The PDK used here is IHP SG13G2 with a modified .lib file: the timing, capacitance and power values were changed, while the .lef, .gds and wire RC files are unchanged. All results below are for the modified .lib, and differ from what the original PDK gives.

===== config.mk =====
export PLATFORM = ihp-sg13g2
export DESIGN_NAME = alarm_seq_ctrl_flat
export DESIGN_NICKNAME = d
export VERILOG_FILES = /design/src/rtl/alarm_seq_ctrl_if.sv /design/src/rtl/alarm_seq_ctrl.sv /design/src/flat_wrapper.sv
export SDC_FILE = /design/constraint.sdc
export NUM_CORES = 1
export LEC_CHECK = 0
export BUFFER_PORTS_ARGS = -buffer_cell sg13g2_buf_4
export CAP_MARGIN = 20
export CORE_MARGIN = 30
export CORE_UTILIZATION = 35
export CTS_CLUSTER_DIAMETER = 120
export DETAILED_ROUTE_END_ITERATION = 10
export LIB_FILES = /design/modified/sg13g2_stdcell_typ_1p20V_25C.lib
export PLACE_DENSITY = 0.68
export SYNTH_ARGS = -nofsm -noshare
export SYNTH_HDL_FRONTEND = slang
export SYNTH_SLANG_ARGS = --single-unit

===== constraint.sdc =====
create_clock -name clk -period 1.1 [get_ports clk]
set_clock_uncertainty 0.05 [all_clocks]
set_input_delay 0.11 -clock clk [delete_from_list [all_inputs] [get_ports clk]]
set_output_delay 0.11 -clock clk [all_outputs]
set_load 0.05 [all_outputs]

===== src/rtl/alarm_seq_ctrl_if.sv =====
`default_nettype none
// ============================================================================
// Module   : alarm_seq_ctrl_if
// Purpose  : Counter-chain bus between the alarm sequencer and its counters.
// Revision : 1.0  initial release
// ============================================================================
interface alarm_seq_ctrl_if;
  logic       sec_z;
  logic       min_z;
  logic [6:0] sec_ct;
  logic [6:0] min_ct;
  logic [6:0] hr_ct;
  logic [6:0] amin_ct;
  logic [6:0] ahr_ct;
  logic       sec_en;
  logic       min_en;
  logic       hr_en;
  logic       amin_en;
  logic       ahr_en;
  logic       sec_clr;

  modport master (
    input  sec_z, min_z, sec_ct, min_ct, hr_ct, amin_ct, ahr_ct,
    output sec_en, min_en, hr_en, amin_en, ahr_en, sec_clr
  );

  modport slave (
    output sec_z, min_z, sec_ct, min_ct, hr_ct, amin_ct, ahr_ct,
    input  sec_en, min_en, hr_en, amin_en, ahr_en, sec_clr
  );
endinterface
`default_nettype wire


===== src/rtl/alarm_seq_ctrl.sv =====
`default_nettype none
// ============================================================================
// Module   : alarm_seq_ctrl
// Purpose  : Mode FSM, counter enable sequencing and buzzer control for an
//            alarm clock. Optional snooze support via ALARM_SNOOZE_EN.
// Revision : 1.0  initial release
// ============================================================================
module alarm_seq_ctrl #(
  parameter int BUZZ_SECS  = 10,
  parameter int SNOOZE_MIN = 5
) (
  input  logic             clk,
  input  logic             rst,
  input  logic             tick_i,
  input  logic             set_time_i,
  input  logic             set_alarm_i,
  input  logic             adv_min_i,
  input  logic             adv_hr_i,
  input  logic             alarm_on_i,
  input  logic             snooze_i,
  alarm_seq_ctrl_if.master cnt,
  output logic [1:0]       mode_o,
  output logic             buzz_o
);

  typedef enum logic [1:0] {
    ST_RUN       = 2'd0,
    ST_SET_TIME  = 2'd1,
    ST_SET_ALARM = 2'd2
  } state_e;

  localparam logic [6:0] BUZZ_LIM = 7'(BUZZ_SECS);

  state_e     state_q, state_d;
  logic       buzz_q, buzz_d;
  logic [6:0] buzz_tmr_q, buzz_tmr_d;
  logic       match_q;
  logic       adv_min_q, adv_hr_q;

  logic       w_match, w_buzz_set, w_timeout, w_hold_ok;
  logic       w_rise_min, w_rise_hr;
  logic [6:0] w_tmr_inc;

  assign w_match    = (cnt.min_ct == cnt.amin_ct) && (cnt.hr_ct == cnt.ahr_ct)
                   && (cnt.sec_ct == 7'd0);
  assign w_hold_ok  = alarm_on_i && (state_q == ST_RUN);
  assign w_buzz_set = w_match && !match_q && w_hold_ok;
  assign w_tmr_inc  = buzz_tmr_q + 7'd1;
  assign w_timeout  = buzz_q && tick_i && (w_tmr_inc == BUZZ_LIM);
  assign w_rise_min = adv_min_i && !adv_min_q;
  assign w_rise_hr  = adv_hr_i && !adv_hr_q;

`ifdef ALARM_SNOOZE_EN
  localparam logic [12:0] SNZ_LOAD = 13'(SNOOZE_MIN * 60);

  logic        snooze_q;
  logic        snz_pend_q, snz_pend_d;
  logic [12:0] snz_tmr_q, snz_tmr_d;
  logic        w_snz_rise;

  assign w_snz_rise = snooze_i && !snooze_q;
`else
  logic        unused_snooze_in;
  logic [12:0] unused_snooze_cfg;

  assign unused_snooze_in  = snooze_i;
  assign unused_snooze_cfg = 13'(SNOOZE_MIN);
`endif

  always_comb begin
    state_d    = ST_RUN;
    buzz_d     = buzz_q;
    buzz_tmr_d = buzz_tmr_q;
    if (set_time_i) begin
      state_d = ST_SET_TIME;
    end else if (set_alarm_i) begin
      state_d = ST_SET_ALARM;
    end

    if (buzz_q && tick_i) begin
      buzz_tmr_d = w_tmr_inc;
    end
    if (w_buzz_set) begin
      buzz_d     = 1'b1;
      buzz_tmr_d = 7'd0;
    end

`ifdef ALARM_SNOOZE_EN
    snz_pend_d = snz_pend_q;
    snz_tmr_d  = snz_tmr_q;
    if (snz_pend_q && tick_i) begin
      snz_tmr_d = snz_tmr_q - 13'd1;
      if (snz_tmr_q == 13'd1) begin
        snz_pend_d = 1'b0;
        buzz_d     = 1'b1;
        buzz_tmr_d = 7'd0;
      end
    end
    if (w_snz_rise && buzz_q) begin
      buzz_d     = 1'b0;
      buzz_tmr_d = 7'd0;
      snz_pend_d = 1'b1;
      snz_tmr_d  = SNZ_LOAD;
    end
    if (!w_hold_ok) begin
      snz_pend_d = 1'b0;
      snz_tmr_d  = 13'd0;
    end
`endif

    // Clearing conditions override any set decided above.
    if (!w_hold_ok || w_timeout) begin
      buzz_d     = 1'b0;
      buzz_tmr_d = 7'd0;
    end
  end

  always_ff @(posedge clk) begin
    if (rst) begin
      state_q    <= ST_RUN;
      buzz_q     <= 1'b0;
      buzz_tmr_q <= 7'd0;
      match_q    <= 1'b0;
      adv_min_q  <= 1'b0;
      adv_hr_q   <= 1'b0;
`ifdef ALARM_SNOOZE_EN
      snooze_q   <= 1'b0;
      snz_pend_q <= 1'b0;
      snz_tmr_q  <= 13'd0;
`endif
    end else begin
      state_q    <= state_d;
      buzz_q     <= buzz_d;
      buzz_tmr_q <= buzz_tmr_d;
      match_q    <= w_match;
      adv_min_q  <= adv_min_i;
      adv_hr_q   <= adv_hr_i;
`ifdef ALARM_SNOOZE_EN
      snooze_q   <= snooze_i;
      snz_pend_q <= snz_pend_d;
      snz_tmr_q  <= snz_tmr_d;
`endif
    end
  end

  logic w_sec_en, w_min_en, w_hr_en, w_amin_en, w_ahr_en, w_sec_clr;

  always_comb begin
    w_sec_en  = 1'b0;
    w_min_en  = 1'b0;
    w_hr_en   = 1'b0;
    w_amin_en = 1'b0;
    w_ahr_en  = 1'b0;
    w_sec_clr = 1'b0;
    if (!rst) begin
      case (state_q)
        ST_RUN: begin
          w_sec_en = tick_i;
          w_min_en = tick_i && cnt.sec_z;
          w_hr_en  = tick_i && cnt.sec_z && cnt.min_z;
        end
        ST_SET_TIME: begin
          w_sec_clr = 1'b1;
          w_min_en  = w_rise_min;
          w_hr_en   = w_rise_hr;
        end
        ST_SET_ALARM: begin
          w_sec_en  = tick_i;
          w_min_en  = tick_i && cnt.sec_z;
          w_hr_en   = tick_i && cnt.sec_z && cnt.min_z;
          w_amin_en = w_rise_min;
          w_ahr_en  = w_rise_hr;
        end
        default: begin
          w_sec_en = 1'b0;
        end
      endcase
    end
  end

  assign cnt.sec_en  = w_sec_en;
  assign cnt.min_en  = w_min_en;
  assign cnt.hr_en   = w_hr_en;
  assign cnt.amin_en = w_amin_en;
  assign cnt.ahr_en  = w_ahr_en;
  assign cnt.sec_clr = w_sec_clr;
  assign mode_o      = state_q;
  assign buzz_o      = buzz_q;

endmodule
`default_nettype wire


===== src/flat_wrapper.sv =====
// flat-port wrapper written by rule: the top's interface ports become plain ports
module alarm_seq_ctrl_flat 
#(
  parameter int BUZZ_SECS  = 10,
  parameter int SNOOZE_MIN = 5
)
  (clk, rst, tick_i, set_time_i, set_alarm_i, adv_min_i, adv_hr_i, alarm_on_i, snooze_i, mode_o, buzz_o, cnt_sec_z, cnt_min_z, cnt_sec_ct, cnt_min_ct, cnt_hr_ct, cnt_amin_ct, cnt_ahr_ct, cnt_sec_en, cnt_min_en, cnt_hr_en, cnt_amin_en, cnt_ahr_en, cnt_sec_clr);
  alarm_seq_ctrl_if cnt_i ();
  input  logic clk;
  input  logic rst;
  input  logic tick_i;
  input  logic set_time_i;
  input  logic set_alarm_i;
  input  logic adv_min_i;
  input  logic adv_hr_i;
  input  logic alarm_on_i;
  input  logic snooze_i;
  output logic [1:0] mode_o;
  output logic buzz_o;
  input wire logic [$bits(cnt_i.sec_z)-1:0] cnt_sec_z;
  input wire logic [$bits(cnt_i.min_z)-1:0] cnt_min_z;
  input wire logic [$bits(cnt_i.sec_ct)-1:0] cnt_sec_ct;
  input wire logic [$bits(cnt_i.min_ct)-1:0] cnt_min_ct;
  input wire logic [$bits(cnt_i.hr_ct)-1:0] cnt_hr_ct;
  input wire logic [$bits(cnt_i.amin_ct)-1:0] cnt_amin_ct;
  input wire logic [$bits(cnt_i.ahr_ct)-1:0] cnt_ahr_ct;
  output wire logic [$bits(cnt_i.sec_en)-1:0] cnt_sec_en;
  output wire logic [$bits(cnt_i.min_en)-1:0] cnt_min_en;
  output wire logic [$bits(cnt_i.hr_en)-1:0] cnt_hr_en;
  output wire logic [$bits(cnt_i.amin_en)-1:0] cnt_amin_en;
  output wire logic [$bits(cnt_i.ahr_en)-1:0] cnt_ahr_en;
  output wire logic [$bits(cnt_i.sec_clr)-1:0] cnt_sec_clr;
  assign cnt_i.sec_z = cnt_sec_z;
  assign cnt_i.min_z = cnt_min_z;
  assign cnt_i.sec_ct = cnt_sec_ct;
  assign cnt_i.min_ct = cnt_min_ct;
  assign cnt_i.hr_ct = cnt_hr_ct;
  assign cnt_i.amin_ct = cnt_amin_ct;
  assign cnt_i.ahr_ct = cnt_ahr_ct;
  assign cnt_sec_en = cnt_i.sec_en;
  assign cnt_min_en = cnt_i.min_en;
  assign cnt_hr_en = cnt_i.hr_en;
  assign cnt_amin_en = cnt_i.amin_en;
  assign cnt_ahr_en = cnt_i.ahr_en;
  assign cnt_sec_clr = cnt_i.sec_clr;
  alarm_seq_ctrl #(.BUZZ_SECS(BUZZ_SECS), .SNOOZE_MIN(SNOOZE_MIN)) u_core (.clk(clk), .rst(rst), .tick_i(tick_i), .set_time_i(set_time_i), .set_alarm_i(set_alarm_i), .adv_min_i(adv_min_i), .adv_hr_i(adv_hr_i), .alarm_on_i(alarm_on_i), .snooze_i(snooze_i), .cnt(cnt_i), .mode_o(mode_o), .buzz_o(buzz_o));
endmodule

===== ihp-sg13g2_excerpts/config.mk =====
# From ihp-sg13g2/config.mk (excerpt)
# A value set with ?= is a default, which the design's own settings replace.
export DONT_USE_CELLS += \
sg13g2_lgcp_1 \
sg13g2_sighold \
sg13g2_slgcp_1 \
sg13g2_dfrbp_2
export CORE_MARGIN ?= 17.5
export PLACE_DENSITY ?= 0.65
export MIN_ROUTING_LAYER    ?= Metal2
export MAX_ROUTING_LAYER    ?= Metal5

===== ihp-sg13g2_excerpts/tech.lef =====
# From ihp-sg13g2/lef/sg13g2_tech.lef (excerpt)
LAYER Metal2
  TYPE ROUTING ;
  DIRECTION VERTICAL ;
  PITCH 0.48 ;
  WIDTH 0.20 ;
END Metal2
LAYER Metal3
  TYPE ROUTING ;
  DIRECTION HORIZONTAL ;
  PITCH 0.42 ;
  WIDTH 0.20 ;
END Metal3
LAYER Metal4
  TYPE ROUTING ;
  DIRECTION VERTICAL ;
  PITCH 0.48 ;
  WIDTH 0.20 ;
END Metal4
LAYER Metal5
  TYPE ROUTING ;
  DIRECTION HORIZONTAL ;
  PITCH 0.42 ;
  WIDTH 0.20 ;
END Metal5
# From ihp-sg13g2/lef/sg13g2_stdcell.lef (excerpt)
SITE CoreSite
  CLASS CORE ;
  SIZE 0.48 BY 3.78 ;
END CoreSite

===== ihp-sg13g2_excerpts/setRC.tcl =====
# From ihp-sg13g2/setRC.tcl (excerpt)
# Resistance in kohm and capacitance in pF, per um of wire. Final timing uses extracted values instead.
set_layer_rc -layer Metal2 -resistance 2.53519E-03 -capacitance 1.69121E-04
set_layer_rc -layer Metal3 -resistance 1.54329E-03 -capacitance 1.82832E-04
set_layer_rc -layer Metal4 -resistance 6.31424E-04 -capacitance 1.66454E-04
set_layer_rc -layer Metal5 -resistance 6.84051E-04 -capacitance 8.57431E-05
set_wire_rc -signal -resistance 2.07259E-03 -capacitance 1.73072E-04
set_wire_rc -clock -resistance 2.48603E-03 -capacitance 1.44812E-04

===== ihp-sg13g2_excerpts/modified/cells.lib =====
/* Modified .lib (not the original IHP SG13G2 values) */
/* An excerpt, not the whole library; the values are the modified ones that the flow read. It holds,
   for a selection of cell families, the type with the most total area after synthesis of the first
   run. It also covers part of the worst setup path after layout of the first run. Delay tables are
   given for some arcs of that path, cut to the rows and columns near its slews and loads. Of an
   arc's conditions, only those that set its delay on the path are kept. The other tables are
   samples, cut to their first index points. Everything else is left out. */
/* /design/modified/sg13g2_stdcell_typ_1p20V_25C.lib (modified) */
library (sg13g2_stdcell_typ_1p20V_25C) {
  delay_model : table_lookup;
  capacitive_load_unit (1,pf);
  leakage_power_unit : "1pW";
  time_unit : "1ns";
  voltage_unit : "1V";
  nom_voltage : 1.2;
  power_lut_template (POWER_7x7ds1) {
    variable_1 : input_transition_time;
    variable_2 : total_output_net_capacitance;
  }
  lu_table_template (TIMING_DELAY_7x7ds1) {
    variable_1 : input_net_transition;
    variable_2 : total_output_net_capacitance;
  }
  power_lut_template (passive_POWER_7x1ds1) {
    variable_1 : input_transition_time;
  }
  cell (sg13g2_a21oi_1) {
    area : 9.072;
    cell_leakage_power : 87.0025;
    pin (Y) {
      direction : "output";
      function : "!((A1*A2)+B1)";
      timing () {
        related_pin : "A1";
        timing_sense : negative_unate;
        timing_type : combinational;
        cell_rise (TIMING_DELAY_7x7ds1) {
          index_1 ("0.0186, 0.0966");
          index_2 ("0.001, 0.0234, 0.039");
          values ( \
            "0.0445647, 0.169768, 0.255299", \
            "0.0690154, 0.200604, 0.286538" \
          );
        }
      }
    }
    pin (A1) {
      direction : "input";
      capacitance : 0.00247141;
    }
    pin (A2) {
      direction : "input";
      capacitance : 0.00250058;
    }
    pin (B1) {
      direction : "input";
      capacitance : 0.0023602;
    }
  }
  cell (sg13g2_and2_1) {
    area : 9.072;
    cell_leakage_power : 83.9421;
    pin (X) {
      direction : "output";
      function : "(A*B)";
    }
    pin (A) {
      direction : "input";
      capacitance : 0.00205947;
    }
    pin (B) {
      direction : "input";
      capacitance : 0.00205426;
    }
  }
  cell (sg13g2_and2_2) {
    area : 10.8864;
    pin (X) {
      direction : "output";
      function : "(A*B)";
      timing () {
        related_pin : "B";
        timing_sense : positive_unate;
        timing_type : combinational;
        cell_rise (TIMING_DELAY_7x7ds1) {
          index_1 ("0.0186, 0.0966, 0.174, 0.3294");
          index_2 ("0.001, 0.0468");
          values ( \
            "0.0829264, 0.157649", \
            "0.115187, 0.190587", \
            "0.138824, 0.215909", \
            "0.174362, 0.25499" \
          );
        }
      }
    }
    pin (A) {
      direction : "input";
      capacitance : 0.0020563;
    }
    pin (B) {
      direction : "input";
      capacitance : 0.00206811;
    }
  }
  cell (sg13g2_buf_4) {
    area : 14.5152;
    pin (X) {
      direction : "output";
      function : "A";
      timing () {
        related_pin : "A";
        timing_sense : positive_unate;
        timing_type : combinational;
        cell_rise (TIMING_DELAY_7x7ds1) {
          index_1 ("0.0186, 0.0966");
          index_2 ("0.001, 0.0936");
          values ( \
            "0.0630678, 0.13036", \
            "0.10018, 0.168525" \
          );
        }
      }
    }
    pin (A) {
      direction : "input";
      capacitance : 0.00303576;
    }
  }
  cell (sg13g2_dfrbpq_1) {
    area : 48.9888;
    cell_leakage_power : 479.885;
    pin (Q) {
      direction : "output";
      function : "IQ";
      timing () {
        related_pin : "CLK";
        timing_sense : non_unate;
        timing_type : rising_edge;
        cell_fall (TIMING_DELAY_7x7ds1) {
          index_1 ("0.0186, 0.0966");
          index_2 ("0.001, 0.0234");
          values ( \
            "0.161999, 0.219574", \
            "0.201489, 0.259196" \
          );
        }
      }
    }
    pin (CLK) {
      direction : "input";
      capacitance : 0.00224344;
      internal_power () {
        rise_power (passive_POWER_7x1ds1) {
          index_1 ("0.0186, 0.0966");
          values ( \
            "0.00706995, 0.00682272" \
          );
        }
      }
    }
    pin (D) {
      direction : "input";
      capacitance : 0.00114989;
    }
    pin (RESET_B) {
      direction : "input";
      capacitance : 0.00412019;
    }
    ff (IQ,IQN) {
      clear : "RESET_B'";
      clocked_on : "CLK";
      next_state : "D";
    }
  }
  cell (sg13g2_inv_1) {
    area : 5.4432;
    cell_leakage_power : 43.4722;
    pin (Y) {
      direction : "output";
      function : "!(A)";
      timing () {
        related_pin : "A";
        timing_sense : negative_unate;
        timing_type : combinational;
        cell_rise (TIMING_DELAY_7x7ds1) {
          index_1 ("0.0186, 0.0966, 0.174");
          index_2 ("0.001, 0.0234");
          values ( \
            "0.0217986, 0.0899907", \
            "0.0422234, 0.135022", \
            "0.0524269, 0.170692" \
          );
        }
      }
    }
    pin (A) {
      direction : "input";
      capacitance : 0.00275275;
    }
  }
  cell (sg13g2_nand2_1) {
    area : 7.2576;
    cell_leakage_power : 53.6221;
    pin (Y) {
      direction : "output";
      function : "!(A*B)";
    }
    pin (A) {
      direction : "input";
      capacitance : 0.00227988;
    }
    pin (B) {
      direction : "input";
      capacitance : 0.00235271;
    }
  }
  cell (sg13g2_nand3_1) {
    area : 9.072;
    pin (Y) {
      direction : "output";
      function : "!(A*B*C)";
      timing () {
        related_pin : "C";
        timing_sense : negative_unate;
        timing_type : combinational;
        cell_fall (TIMING_DELAY_7x7ds1) {
          index_1 ("0.0186, 0.0966");
          index_2 ("0.001, 0.0234, 0.039");
          values ( \
            "0.050293, 0.169411, 0.25119", \
            "0.0729458, 0.196911, 0.279128" \
          );
        }
      }
    }
    pin (A) {
      direction : "input";
      capacitance : 0.00227502;
    }
    pin (B) {
      direction : "input";
      capacitance : 0.0023775;
    }
    pin (C) {
      direction : "input";
      capacitance : 0.00235354;
    }
  }
  cell (sg13g2_nor2_1) {
    area : 7.2576;
    cell_leakage_power : 53.9003;
    pin (Y) {
      direction : "output";
      function : "!(A+B)";
      timing () {
        related_pin : "A";
        timing_sense : negative_unate;
        timing_type : combinational;
        cell_rise (TIMING_DELAY_7x7ds1) {
          index_1 ("0.0186, 0.0966, 0.174");
          index_2 ("0.001, 0.0234");
          values ( \
            "0.0469816, 0.193667", \
            "0.0734839, 0.228525", \
            "0.0878842, 0.25894" \
          );
        }
      }
      internal_power () {
        related_pin : "B";
        rise_power (POWER_7x7ds1) {
          index_1 ("0.0186, 0.0966, 0.174");
          index_2 ("0.001, 0.0234");
          values ( \
            "0.00139557, 0.0016566", \
            "0.00134345, 0.00149835", \
            "0.00143972, 0.00148453" \
          );
        }
      }
    }
    pin (A) {
      direction : "input";
      capacitance : 0.00218929;
    }
    pin (B) {
      direction : "input";
      capacitance : 0.00210172;
    }
  }
  cell (sg13g2_o21ai_1) {
    area : 9.072;
    cell_leakage_power : 113.976;
    pin (Y) {
      direction : "output";
      function : "!((A1+A2)*B1)";
      timing () {
        related_pin : "B1";
        timing_sense : negative_unate;
        timing_type : combinational;
        when : "(!A1 * A2)";
        cell_rise (TIMING_DELAY_7x7ds1) {
          index_1 ("0.0186, 0.0966, 0.174");
          index_2 ("0.001, 0.0234, 0.039");
          values ( \
            "0.0249007, 0.0986698, 0.148343", \
            "0.0474924, 0.139893, 0.190647", \
            "0.0593867, 0.174278, 0.229188" \
          );
        }
      }
    }
    pin (A1) {
      direction : "input";
      capacitance : 0.00320297;
    }
    pin (A2) {
      direction : "input";
      capacitance : 0.00317357;
    }
    pin (B1) {
      direction : "input";
      capacitance : 0.00304915;
    }
  }
  cell (sg13g2_or4_1) {
    area : 14.5152;
    cell_leakage_power : 80.6709;
    pin (X) {
      direction : "output";
      function : "(A+B+C+D)";
      timing () {
        related_pin : "A";
        timing_sense : positive_unate;
        timing_type : combinational;
        cell_rise (TIMING_DELAY_7x7ds1) {
          index_1 ("0.0186, 0.0966, 0.174");
          index_2 ("0.001, 0.0234");
          values ( \
            "0.0506625, 0.102893", \
            "0.0829725, 0.135089", \
            "0.105299, 0.158341" \
          );
        }
      }
    }
    pin (A) {
      direction : "input";
      capacitance : 0.00230319;
    }
    pin (B) {
      direction : "input";
      capacitance : 0.00222246;
    }
    pin (C) {
      direction : "input";
      capacitance : 0.00219331;
    }
    pin (D) {
      direction : "input";
      capacitance : 0.00212024;
    }
  }
  cell (sg13g2_tiehi) {
    area : 7.2576;
    cell_leakage_power : 37.743;
    pin (L_HI) {
      direction : "output";
      function : "1";
    }
  }
  cell (sg13g2_xnor2_1) {
    area : 14.5152;
    cell_leakage_power : 105.174;
    pin (Y) {
      direction : "output";
      function : "!(A^B)";
      timing () {
        related_pin : "A";
        timing_sense : non_unate;
        timing_type : combinational;
        cell_rise (TIMING_DELAY_7x7ds1) {
          index_1 ("0.0186, 0.0966, 0.174");
          index_2 ("0.001, 0.0234");
          values ( \
            "0.0587478, 0.201328", \
            "0.0884928, 0.23607", \
            "0.106971, 0.266076" \
          );
        }
      }
      internal_power () {
        related_pin : "B";
        rise_power (POWER_7x7ds1) {
          index_1 ("0.0186, 0.0966");
          index_2 ("0.001, 0.0234, 0.039");
          values ( \
            "0.00739783, 0.00736709, 0.00719925", \
            "0.00708425, 0.00723086, 0.00719523" \
          );
        }
      }
    }
    pin (A) {
      direction : "input";
      capacitance : 0.00483474;
    }
    pin (B) {
      direction : "input";
      capacitance : 0.00437595;
    }
  }
}

(results with the modified .lib)
[Yosys cells after proc, flatten, opt, wreduce, memory -nomap -nowiden]
Cells that the tools add are included.
Word-level totals
  register bits after elaboration: 13
  latch bits: 0
  memory bits (writable): 0
  bits in read-only memories: 0
  input bits: 46
  output and inout bits: 9
  logic and storage cells: 49
  memories: 0
Cells by class
  add/sub/neg operators: 1
  multiply operators: 0
  div/mod/pow operators: 0
  order comparisons: 0
  equal/unequal tests: 5
  shifts and indexed selects: 0
  muxes and demuxes: 14
  bitwise gates (word level): 0
  reduce and logical (&&, ||, !) cells: 22
Operators with widths (count)
  equality test 7 bit: 2
  logical AND 1 bit: 11
  two-way mux 1 bit: 11
  adder 7 x 1 -> 7 bit, second input constant: 1
  equality test 7 x 4 -> 1 bit, second input constant: 1
  zero test 7 bit: 1
  OR reduction 2 bit: 3
  zero test 1 bit: 4
  one-hot mux 1 bit (2 select lines): 2
  OR reduction 3 bit: 1
  equality test 2 x 1 -> 1 bit, second input constant: 1
  equality test 2 bit, second input constant: 1
  zero test 2 bit: 1
  two-way mux 2 bit: 1
  logical OR 1 bit: 1

[Longest topological paths before layout]
Gate-level depths: netlist of the first run.
  depth in word-level cells: 6
  mapped depth: 5
  mapped depth without buffers: 5

[Worst setup path before layout of the first run]
Ideal clock, no wire load.
  path kind: reg-to-reg
  start point: reg u_core.buzz_q, in the netlist u_core.buzz_o
  end point: reg u_core.buzz_tmr_q[6]
  library setup time: 0.132 ns
  arrival: 0.957 ns
  required time: 0.918 ns
  setup slack: -0.039 ns
  stages on the path, launching flop included: 6
  buffers on the path: 0
  period minus slack after synthesis: 1.139 ns
  cell sequence: dfrbpq_1 -> and3_1 -> and4_1 -> nand3_1 -> xor2_1 -> nor2_1
Between the ends
  word-level cells in the longest chain between the ends: 4
Ends and longest elaborated chain
  from (decl): line alarm_seq_ctrl.sv:35  | logic buzz_q, buzz_d;
  from (signal assigned): line alarm_seq_ctrl.sv:133  | buzz_q <= buzz_d;
  logical AND 1 bit (*): line alarm_seq_ctrl.sv:49, alarm_seq_ctrl.sv:80
  logical AND 1 bit: line alarm_seq_ctrl.sv:49  | assign w_timeout = buzz_q && tick_i && (w_tmr_inc == BUZZ_LIM);
  logical OR 1 bit: line alarm_seq_ctrl.sv:112  | if (!w_hold_ok || w_timeout) begin
  OR reduction 3 bit (no line)
  to (signal assigned): line alarm_seq_ctrl.sv:134  | buzz_tmr_q <= buzz_tmr_d;
  to (decl): line alarm_seq_ctrl.sv:36  | logic [6:0] buzz_tmr_q, buzz_tmr_d;
Mark *: on every way between the ends. The rest lies on a longest branch, timed or not.
A chain may end at the register's enable or synchronous reset.

[Final worst setup path of the first run]
  start point: reg u_core.state_q[0], in the netlist u_core.mode_o[0]
  end point: out cnt_hr_en
Between the ends
  word-level cells in the longest chain between the ends: 4
  elaborated cells on any way between the ends: 6
  classes of those cells: eq/ne: 2; mux: 2; reduce/logical: 2
Ends and longest elaborated chain
  from (decl): line alarm_seq_ctrl.sv:34  | state_e state_q, state_d;
  from (signal assigned): line alarm_seq_ctrl.sv:132  | state_q <= state_d;
  equality test 2 bit / zero test 2 bit (equally long branches): line alarm_seq_ctrl.sv:156  | case (state_q)
  OR reduction 2 bit (no line)
  one-hot mux 1 bit (2 select lines) (*): line alarm_seq_ctrl.sv:156
  two-way mux 1 bit (*): line alarm_seq_ctrl.sv:155  | if (!rst) begin
  to (decl): line flat_wrapper.sv:29  | output wire logic [$bits(cnt_i.hr_en)-1:0] cnt_hr_en;
Marked as above.

[The excerpt's cells in the synthesized netlist of the first run]
Cells by type
  dfrbpq_1: count 13, area 636.9 µm²
  xnor2_1: count 13, area 188.7 µm²
  nor2_1: count 10, area 72.6 µm²
  nand2_1: count 6, area 43.5 µm²
  o21ai_1: count 4, area 36.3 µm²
  nand3_1: count 3, area 27.2 µm²
  and2_1: count 2, area 18.1 µm²
  inv_1: count 3, area 16.3 µm²
  or4_1: count 1, area 14.5 µm²
  a21oi_1: count 1, area 9.1 µm²
  tiehi: count 1, area 7.3 µm²
  types not in the excerpt (12): count 28, area 348.4 µm²
  all cells: count 85, area 1418.9 µm²

[Cell delays on the worst setup path of the routed design of the first run]
With extracted wires. A load is pins plus wire; the timer also models wire resistance, so a delay can differ from the table's value at that load.
Launch
  path kind: reg-to-output
  clock arrival at the launching flip-flop: 0.1432 ns
Arcs
  dfrbpq_1: arc CLK -> Q, edges rise -> fall, wire delay to the input 0.0000 ns, slew at the input 0.0562 ns, fanout 3, load 0.0105 pF, arc delay 0.2054 ns, arrival at the output 0.3487 ns
  nor2_1: arc A -> Y, edges fall -> rise, wire delay to the input 0.0001 ns, slew at the input 0.0428 ns, fanout 3, load 0.0098 pF, arc delay 0.1134 ns, arrival at the output 0.4622 ns
  and2_2: arc B -> X, edges rise -> rise, wire delay to the input 0.0000 ns, slew at the input 0.1080 ns, fanout 3, load 0.0108 pF, arc delay 0.1348 ns, arrival at the output 0.5971 ns
  nand3_1: arc C -> Y, edges rise -> fall, wire delay to the input 0.0001 ns, slew at the input 0.0393 ns, fanout 1, load 0.0045 pF, arc delay 0.0749 ns, arrival at the output 0.6721 ns
  o21ai_1: arc B1 -> Y, edges fall -> rise, wire delay to the input 0.0000 ns, slew at the input 0.0533 ns, fanout 1, load 0.0040 pF, arc delay 0.0461 ns, arrival at the output 0.7182 ns
  buf_4: arc A -> X, edges rise -> rise, wire delay to the input 0.0000 ns, slew at the input 0.0751 ns, fanout 1, load 0.0539 pF, arc delay 0.1282 ns, arrival at the output 0.8464 ns
End of the path
  arrival: 0.8474 ns
  required time: 0.9400 ns
  setup slack: 0.0926 ns

(results with the modified .lib)
==> results of run 1 <==
-- per-stage QoR --
step	std cells	cell area (sq um)
finish	157	2350
global route	157	2350
CTS	157	2340
detailed placement	153	2300
global placement	153	2300
floorplan	97	1510
-- Yosys cell counts, drive strengths merged (2+ instances only) --
master	n	area, sq um
xor2	8	116
nor4	4	65.3
nor2	10	72.6
and2	2	18.1
nand4	3	32.7
nor2b	4	36.3
nand2b	3	27.2
nand3	3	27.2
inv	3	16.3
nand2	6	43.5
o21ai	4	36.3
dfrbpq	13	637
xnor2	13	189
-- critical path, cell delays in order, from the launching register on --
cell and delay, ns:
dfrbpq_1 0.21, nor2_1 0.11, and2_2 0.13, nand3_1 0.07
o21ai_1 0.05, buf_4 0.13
-- power by group --
part / switching, uW / internal [uW]
clock: 86.6 / 43.1
combinational: 60.1 / 72.4
sequential: 1.78 / 410
total: 149 / 526
-- registers in the layout (all words and copies together), names as in the netlist --
register	flops
u_core.buzz_tmr_q	7
u_core.mode_o	2
u_core.adv_hr_q	1
u_core.adv_min_q	1
u_core.buzz_o	1
u_core.match_q	1
-- layout make-up --
type	count	area [sq um]
fillers	201	1480
repair buffers	56	791
multi-input cells	68	771
flip-flops and latches	13	639
tie cells	13	94.3
clock buffers	4	36.3
inverters	3	16.3
-- kinds of logic after synthesis --
kind of cell           Yosys count
buffers and inverters            3
XOR/XNOR                        21
flip-flops                      13
AND/OR/NAND/NOR                 42
other                            1
AO/OA/AOI/OAI                    5
-- how the worst max path moves through the flow --
stage,start,end,slack (ns),cells past startpoint
finish,u_core.mode_o[0],cnt_hr_en,0.09,5
global route,u_core.mode_o[0],cnt_hr_en,0.02,5
CTS,u_core.mode_o[0],cnt_hr_en,0.08,5
detailed placement,cnt_hr_ct[4],u_core.buzz_tmr_q[4],0.02,7
global placement,cnt_min_ct[2],u_core.buzz_tmr_q[5],0.04,7
floorplan,u_core.mode_o[0],cnt_hr_en,0.03,4
-- metal layers --
layer,vias to the layer above,wire [microns]
Metal1,425,-
Metal2,321,2290
Metal3,2,1880
Metal4,0,3
Metal5,-,0
==> run_results.csv, run 1 <==
group,metric,value,unit
grt,metal2_usage,9.09,%
layout,layout_commonest_cell,"buf_4",
cts,clock-root-buffer,"buf_2",
die,initial_utilization,37.0,%
worst_setup_path,r2r-start,"u_core.buzz_o",
die,io_pins,55,
timing,fin_ws,0.0926,ns
routing,drt-pass1-iter-count,4,
cts,clkTransAtPathRegs,0.06,ns
worst_setup_path,worst-r2r-cell-count,5,
grt,antenna_found_initial,0,
routing,drcViolationCount,0,
logic_synthesis,ys.flop_type,"dfrbpq_1",
worst_setup_path,critPathLaunchType,"register",
grt,busiest_layer,"Metal2",
die,fp.dieW,124,microns
routing,wirelength,4170,microns
layout,final_net_count,204,
timing,post-route-min-period,1.01,ns
timing,fin_tns_setup,0,ns
grt,grt_pass1_wl,6180,microns
die,core-area,0.00383,sq mm
cts,cts.hold.buffers_added,0,
grt,globalRoutemetal3Util,6.44,%
timing,relSlewSlack,95.3,%
power,ir_worst_vdd,3.11,mV
die,taps,0,
timing,setup_violations,0,
worst_setup_path,r2r_slack,0.11,ns
worst_setup_path,cp_max_fo,3,
logic_synthesis,synth-seq-cells,13,
worst_setup_path,r2r-end,"u_core.buzz_tmr_q[6]",
flow_run,max_cap_viol_count,0,
timing,fmax,993,MHz
timing,whs,0.0353,ns
cts,cts_made_buffers,3,
cts,cts_max_level,1,
worst_setup_path,path_class,"register to primary output",
status,status,"finished clean",
worst_setup_path,endpoint_kind,"primary output",
placement,post-place-ws,0.0209,ns
die,die_y,124,microns
logic_synthesis,synth_comb_area_leader,"simple AND/OR/NAND/NOR gates",
placement,hpwl,3710,microns
timing,worst_pin_slew,0.118,ns
routing,drt-initial-drc-count,17,
routing,ant_nets,0,
logic_synthesis,netlist_instances,85,
hold_path,min-delay-start,"set_time_i",
timing,drv_fanout,0,
routing,vias,748,
worst_setup_path,cp.required,0.94,ns
logic_synthesis,synthMuxAreaShare,0,%
hold_path,hold_end,"u_core.mode_o[1]",
routing,post_drt_wl_per_cell,26.6,microns
timing,final.period_utilization,91.6,%
placement,io_buffer_count,53,
layout,drive_gt1_share,39.5,%
cts,cts.sinks,13,
layout,final_cell_mix,"buf_4 (53), xnor2_1 (13), tiehi (13), dfrbpq_1 (12), nor2_1 (10)",
logic_synthesis,syn_area,0.00142,sq mm
logic_synthesis,synthSimpleGateAreaFrac,28.8,%
power,p_leak,0.0750,uW
hold_path,holdCritPathClass,"input port to register",
die,fp.dieArea,0.0153,sq mm
layout,fin_util,61.3,%
logic_synthesis,yosysUniqueCellTypes,23,
grt,grt.overflow.total,0,
hold_path,min_path_cells,2,
layout,synthToLayoutAreaGrowth,65.5,%
grt,grt_pass1_vias,858,
cts,cts_resized,0,
power,power,675,uW
cts,postCtsSetupRepairBufs,0,
grt,grt_max_degree,8,
cts,clk_latency,0.15,ns
grt,grtUsageTotal,3.81,%
logic_synthesis,synth-seq-area-share,44.9,%
cts,cts_buffer_depth,2,
logic_synthesis,synthXorXnorAreaFrac,21.5,%
logic_synthesis,synth_compound_area_share,3.20,%
timing,drv_slew,0,
layout,n_antenna_cell,0,
timing,hold_viol_final,0,
logic_synthesis,syn_area_per_cell,16.7,sq um
logic_synthesis,yosysWarningCount,1,
cts,cts_tree,"built",
grt,grtUsagemetal4,0,%
routing,vias_per_cell,4.76,
power,p_per_area,287,mW/mm^2
die,rows,16,
worst_setup_path,cp.arrival,0.85,ns
timing,rsz0062_at_grt,"false",
placement,place_congestion,0.578,
Power figures use the tool's default switching activity.
==> run 2, diff against run 1 <==
==> constraint.sdc (replaced) <==
create_clock -name clk -period 1.1 [get_ports clk]
set_clock_uncertainty 0.05 [all_clocks]
set_input_delay 0.11 -clock clk [delete_from_list [all_inputs] [get_ports clk]]
set_output_delay 0.11 -clock clk [all_outputs]
set_load 0.01 [all_outputs]
(results with the modified .lib)
==> run 2 against run 1 <==
  * Fmax rose by 1.1%
  * Cell area fell by 0.54%
  * Register-to-register slack is essentially flat
  * Sequential power is essentially flat
  * Cell count unchanged
  * First-iteration DRC count is 65% higher
  * Flip-flop and latch count stayed put
  * Worst hold slack improved by 0.00071 ns
==> run_results.csv, run 2 (synthesis results as in run 1) <==
group,metric,value,unit
routing,top_layer,"Metal4",
worst_setup_path,cp_max_fo,4,
die,rows,16,
timing,post-route-min-period,0.996,ns
timing,rsz0062_at_grt,"false",
power,clock_power_share,19.7,%
timing,drv_fanout,0,
cts,cts_buffer_depth,2,
routing,vias_per_cell,4.59,
routing,dr_wl_metal3,1790,microns
timing,hold_viol_final,0,
timing,relSlewSlack,93.6,%
timing,final.period_utilization,90.6,%
routing,drt-pass1-iter-count,4,
timing,fmax,1000,MHz
power,p_sw,134,uW
cts,cts.sinks,13,
grt,grt_pass1_wl,6100,microns
routing,wirelength,4150,microns
die,io_pins,55,
layout,nFillCells,220,
power,swShare,20.3,%
worst_setup_path,path_cells,"and3_1 -> and4_1 -> nand3_1 -> xor2_1 -> nor2_1",
routing,ant_nets,0,
worst_setup_path,endpoint_kind,"register",
worst_setup_path,cp.required,1.07,ns
routing,drt-initial-drc-count,28,
cts,clock-root-buffer,"buf_2",
die,core-area,0.00383,sq mm
routing,route.metal4.wl,6,microns
routing,vias,720,
power,p_int,525,uW
layout,n_antenna_cell,0,
power,sequentialPowerShare,62.5,%
cts,clkTransAtPathRegs,0.06,ns
layout,drive_gt1_share,38.2,%
grt,antenna_found_initial,0,
timing,drv_slew,0,
cts,cts_tree,"built",
worst_setup_path,path_class,"register to register",
power,p_leak,0.0741,uW
grt,grt_max_degree,8,
placement,dpl.cell_count,153,
layout,final_net_count,204,
timing,fin_tns_setup,0,ns
layout,synthToLayoutAreaGrowth,64.6,%
layout,regMostFlops,"u_core.buzz_tmr_q",
layout,largest_reg_flops,7,
routing,post_drt_wl_per_cell,26.4,microns
timing,setup_violations,0,
power,p_per_area,282,mW/mm^2
placement,post-place-ws,0.0238,ns
power,ir_worst_vdd,3.42,mV
worst_setup_path,cpPeakStageDelay,0.24,ns
grt,grt_pass1_vias,840,
cts,clk_latency,0.14,ns
power,power,659,uW
layout,seq_area,637,sq um
worst_setup_path,cp.arrival,0.97,ns
die,fp.dieW,124,microns
flow_run,max_cap_viol_count,0,
power,combPwrFrac,17.8,%
die,initial_utilization,37.0,%
layout,multiInputGateArea,758,sq um
die,taps,0,
hold_path,holdCritPathClass,"input port to register",
die,fp.dieArea,0.0153,sq mm
cts,cts_max_level,1,
placement,hpwl,3820,microns
grt,grt.overflow.total,0,
layout,layout_commonest_cell,"buf_4",
cts,cts_made_buffers,3,
worst_setup_path,critPathLaunchType,"register",
layout,fin_cells,157,
layout,final_cell_mix,"buf_4 (53), xnor2_1 (13), dfrbpq_1 (13), tiehi (13), nor2_1 (10)",
worst_setup_path,worst-path-buf-inv,0,
timing,worst_pin_slew,0.160,ns
layout,fin_util,60.9,%
placement,place_congestion,0.564,
status,status,"finished clean",
routing,wl_metal2,2350,microns
cts,cts.hold.buffers_added,0,
worst_setup_path,crit_path_top_delay_cell,"dfrbpq_1",
die,die_y,124,microns
grt,grtUsageTotal,3.76,%
worst_setup_path,path_delay_family,"simple AND/OR/NAND/NOR gates",
timing,fin_ws,0.104,ns
routing,drcViolationCount,0,
placement,io_buffer_count,53,
==> run 2: per-stage QoR <==
stage	hold slack, ns	instance area (sq um)
floorplan	0.116	1510
global placement	0.191	2300
detailed placement	0.191	2300
CTS	0.0297	2330
global route	0.0160	2340
finish	0.0360	2340
==> run 2: power by group through the flow <==
stage / logic [uW] / registers (uW) / clock network [uW]
after floorplan: 39.8 / 419 / 0
after global placement: 114 / 419 / 0
after detailed placement: 117 / 419 / 0
after CTS: 118 / 411 / 137
after global routing: 129 / 410 / 158
final: 117 / 412 / 130
==> run 2: routing by layer <==
layer | vias up | track usage, %
Metal5 | - | 0
Metal4 | 0 | 0
Metal3 | 2 | 6.28
Metal2 | 292 | 9.06
Metal1 | 426 | -
==> run 2: path summary, 6_finish.rpt <==
path	startpoint	end	slack [ns]	depth (start not counted)
max	u_core.buzz_o	u_core.buzz_tmr_q[6]	0.10	5
min	set_time_i	u_core.mode_o[1]	0.04	2
max reg2reg	u_core.buzz_o	u_core.buzz_tmr_q[6]	0.10	5
min reg2reg	u_core.buzz_tmr_q[4]	u_core.buzz_tmr_q[4]	0.31	2
==> run 2: final cells by class <==
cell class                      instances  share of cell area [%]
Clock buffer                            4                    1.55
Inverter                                3                   0.699
Multi-Input combinational cell         68                    32.5
Sequential cell                        13                    27.3
Tie cell                               13                    4.04
Timing Repair Buffer                   56                    34.0
==> run 2: timing repair <==
action / in CTS / in global routing
setup buffers: 0 / 0
gates resized for setup: 0 / 1
setup endpoints to repair: 0 / 5
==> run 2: worst reg2reg max path, delay by kind of cell, from the launching register on <==
kind	cells	stage delay, ns
xor+xnor	1	0.11
flops	1	0.24
simple gates	4	0.48
==> run 3, diff against run 2 <==
--- a/config.mk
+++ b/config.mk
@@ -5,6 +5,7 @@
 export SDC_FILE = /design/constraint.sdc
 export NUM_CORES = 1
 export LEC_CHECK = 0
+export ABC_AREA = 1
 export BUFFER_PORTS_ARGS = -buffer_cell sg13g2_buf_4
 export CAP_MARGIN = 20
 export CORE_MARGIN = 30
@@ -12,7 +13,7 @@
 export CTS_CLUSTER_DIAMETER = 120
 export DETAILED_ROUTE_END_ITERATION = 10
 export LIB_FILES = /design/modified/sg13g2_stdcell_typ_1p20V_25C.lib
-export PLACE_DENSITY = 0.68
+export PLACE_DENSITY = 0.65
 export SYNTH_ARGS = -nofsm -noshare
 export SYNTH_HDL_FRONTEND = slang
 export SYNTH_SLANG_ARGS = --single-unit
(results with the modified .lib)
==> run 3 against run 2 <==
  * Via count up 34%
  * Non-clock buffer count up 2
  * First-iteration DRC count down 21%
  * Global-route usage up 0.30 points
  * Critical path type unchanged
  * Largest cell class is now multi-input combinational cells
  * Highest routed layer unchanged
==> run_results.csv, run 3 <==
group,metric,value,unit
status,status,"finished clean",
routing,vias,965,
logic_synthesis,synth_area_leaders,"dfrbpq_1 (38%), xor2_1 (9.5%), nand2_1 (9.0%)",
die,rows,18,
layout,drive_gt1_share,34.3,%
worst_setup_path,cp.arrival,0.99,ns
hold_path,min_path_cells,2,
routing,post_drt_wl_per_cell,22.9,microns
worst_setup_path,r2r_slack,0.09,ns
logic_synthesis,syn_area_per_cell,12.7,sq um
grt,grt_pass1_vias,1060,
worst_setup_path,path_cells,"nand2_1 -> nor2_2 -> buf_1 -> nand2_1 -> nand2_1 -> nand2_1 -> nor2_2 -> a21oi_2 -> nand2_2 -> nor2b_1",
timing,final.period_utilization,91.5,%
power,ir_worst_vdd,4.26,mV
die,taps,0,
worst_setup_path,cp_max_fo,7,
timing,post-route-min-period,1.01,ns
layout,fin_cells,207,
logic_synthesis,synth-seq-area-share,37.7,%
logic_synthesis,synth_comb_area_leader,"simple AND/OR/NAND/NOR gates",
power,p_per_area,254,mW/mm^2
worst_setup_path,critPathLaunchType,"register",
worst_setup_path,worst-path-buf-inv,1,
logic_synthesis,synthXorXnorAreaFrac,11.2,%
die,fp.dieW,129,microns
layout,largest_reg_flops,7,
logic_synthesis,ys.flop_type,"dfrbpq_1",
timing,drv_slew,0,
logic_synthesis,yosysUniqueCellTypes,21,
cts,cts_tree,"built",
flow_run,max_cap_viol_count,0,
timing,worst_pin_slew,0.120,ns
worst_setup_path,cp_common_cell,"nand2_1",
worst_setup_path,path_class,"register to register",
layout,n_antenna_cell,0,
worst_setup_path,r2r-end,"u_core.buzz_tmr_q[2]",
logic_synthesis,synthMuxAreaShare,0,%
logic_synthesis,syn_area,0.00169,sq mm
cts,clk_latency,0.15,ns
worst_setup_path,path_delay_family,"simple AND/OR/NAND/NOR gates",
routing,wl_metal2,2580,microns
routing,drt-pass1-iter-count,4,
logic_synthesis,synth_top_cell_by_area,"dfrbpq_1",
routing,top_layer,"Metal4",
logic_synthesis,synth_common_cells,"nand2_1 (21), inv_1 (19), nor2_1 (19)",
worst_setup_path,cpPeakStageDelay,0.22,ns
logic_synthesis,yosysWarningCount,1,
placement,hpwl,4220,microns
hold_path,holdCritPathClass,"input port to register",
grt,grt_max_degree,8,
die,io_pins,55,
layout,final_cell_mix,"buf_4 (53), nand2_1 (21), inv_1 (19), nor2_1 (19), tiehi (13)",
worst_setup_path,cp.required,1.08,ns
logic_synthesis,synth-seq-cells,13,
logic_synthesis,synth_compound_area_share,6.77,%
logic_synthesis,yosysTopAreaCellShare,37.7,%
routing,ant_nets,0,
placement,dpl.cell_count,198,
grt,antenna_found_initial,0,
layout,synthToLayoutAreaGrowth,56.2,%
power,p_leak,0.0993,uW
routing,vias_per_cell,4.66,
die,die_y,129,microns
routing,drcViolationCount,0,
routing,route.metal4.wl,64,microns
worst_setup_path,r2r-start,"u_core.buzz_tmr_q[0]",
die,fp.dieArea,0.0168,sq mm
timing,setup_violations,0,
logic_synthesis,synthSimpleGateAreaFrac,37.7,%
cts,cts_buffer_depth,2,
worst_setup_path,worst-r2r-cell-count,10,
hold_path,hold_end,"u_core.mode_o[1]",
timing,drv_fanout,0,
cts,clkTransAtPathRegs,0.06,ns
cts,cts_max_level,1,
routing,drt-initial-drc-count,22,
power,power,669,uW
cts,cts_made_buffers,3,
routing,wirelength,4740,microns
cts,cts.sinks,13,
cts,clock-root-buffer,"buf_2",
layout,layout_commonest_cell,"buf_4",
timing,relSlewSlack,95.2,%
routing,dr_wl_metal3,2100,microns
placement,place_congestion,0.551,
die,core-area,0.00470,sq mm
grt,grt.overflow.total,0,
hold_path,min-delay-start,"set_time_i",
timing,fmax,993,MHz
layout,regMostFlops,"u_core.buzz_tmr_q",
logic_synthesis,netlist_instances,133,
layout,final_net_count,254,
grt,grt_pass1_wl,7110,microns
grt,grtUsageTotal,4.06,%
logic_synthesis,synth_most_common_cell,"nand2_1",
die,initial_utilization,35.9,%
worst_setup_path,endpoint_kind,"register",
worst_setup_path,crit_path_top_delay_cell,"dfrbpq_2",
placement,io_buffer_count,53,
timing,hold_viol_final,0,
==> run 3: area by class of cell <==
class / count / area [sq um]
clock buffer: 4 / 36.3
fill: 268 / 2070
inverter: 19 / 103
multi-input combinational: 100 / 954
sequential: 13 / 642
tie: 13 / 94.3
timing repair buffer: 58 / 806
==> run 3: how the worst max path moves through the flow <==
| stage | startpoint | to | slack (ns) | cells after the start |
|---|---|---|---|---|
| 2_1_floorplan | u_core.buzz_o | u_core.buzz_tmr_q[3] | 0.23 | 6 |
| 3_3_place_gp | u_core.buzz_o | u_core.buzz_tmr_q[6] | 0.14 | 9 |
| 3_5_place_dp | u_core.buzz_tmr_q[0] | u_core.buzz_tmr_q[1] | 0.10 | 8 |
| 4_1_cts | u_core.mode_o[0] | cnt_hr_en | 0.02 | 5 |
| 5_1_grt | u_core.buzz_tmr_q[2] | u_core.buzz_tmr_q[2] | -0.02 | 8 |
| 6_report | u_core.buzz_tmr_q[0] | u_core.buzz_tmr_q[2] | 0.09 | 10 |
==> run 3: logic make-up after synthesis <==
| kind of cell | after synthesis |
|---|---|
| and+or+nand+nor | 75 |
| DFF | 13 |
| other | 1 |
| xor gates and xnor gates | 13 |
| AOI/OAI and AO/OA | 12 |
| buffers and inverters | 19 |
==> run 3: metal layers <==
metal   track usage [%]  up-vias
Metal1                -      555
Metal2             10.0      401
Metal3             6.61        9
Metal4                0        0
Metal5                0        -
==> run 3: stage by stage <==
stage	setup slack, ns	hold slack (ns)	util, %	instance area, sq um	setup TNS [ns]
after global routing	-0.0198	0.0189	56.1	2640	-0.0248
after floorplan	0.226	0.116	-	1770	0
after global placement	0.135	0.194	54.1	2540	0
after detailed placement	0.103	0.191	54.1	2540	0
final	0.0933	0.0314	56.1	2640	0
after CTS	0.0230	0.0239	54.9	2580	0
==> run 3: power by group <==
group / switching (uW) / internal [uW]
Combinational: 51.0 / 72.5
Sequential: 2.05 / 410
Clock: 89.7 / 43.2
Total: 143 / 526
==> run 3: repair_timing <==
| action | 4_1_cts | 5_1_grt |
|---|---|---|
| hold buffers | 0 | 0 |
| resized for setup | 0 | 6 |
| setup buffers | 0 | 5 |
| setup endpoints to repair | 0 | 9 |
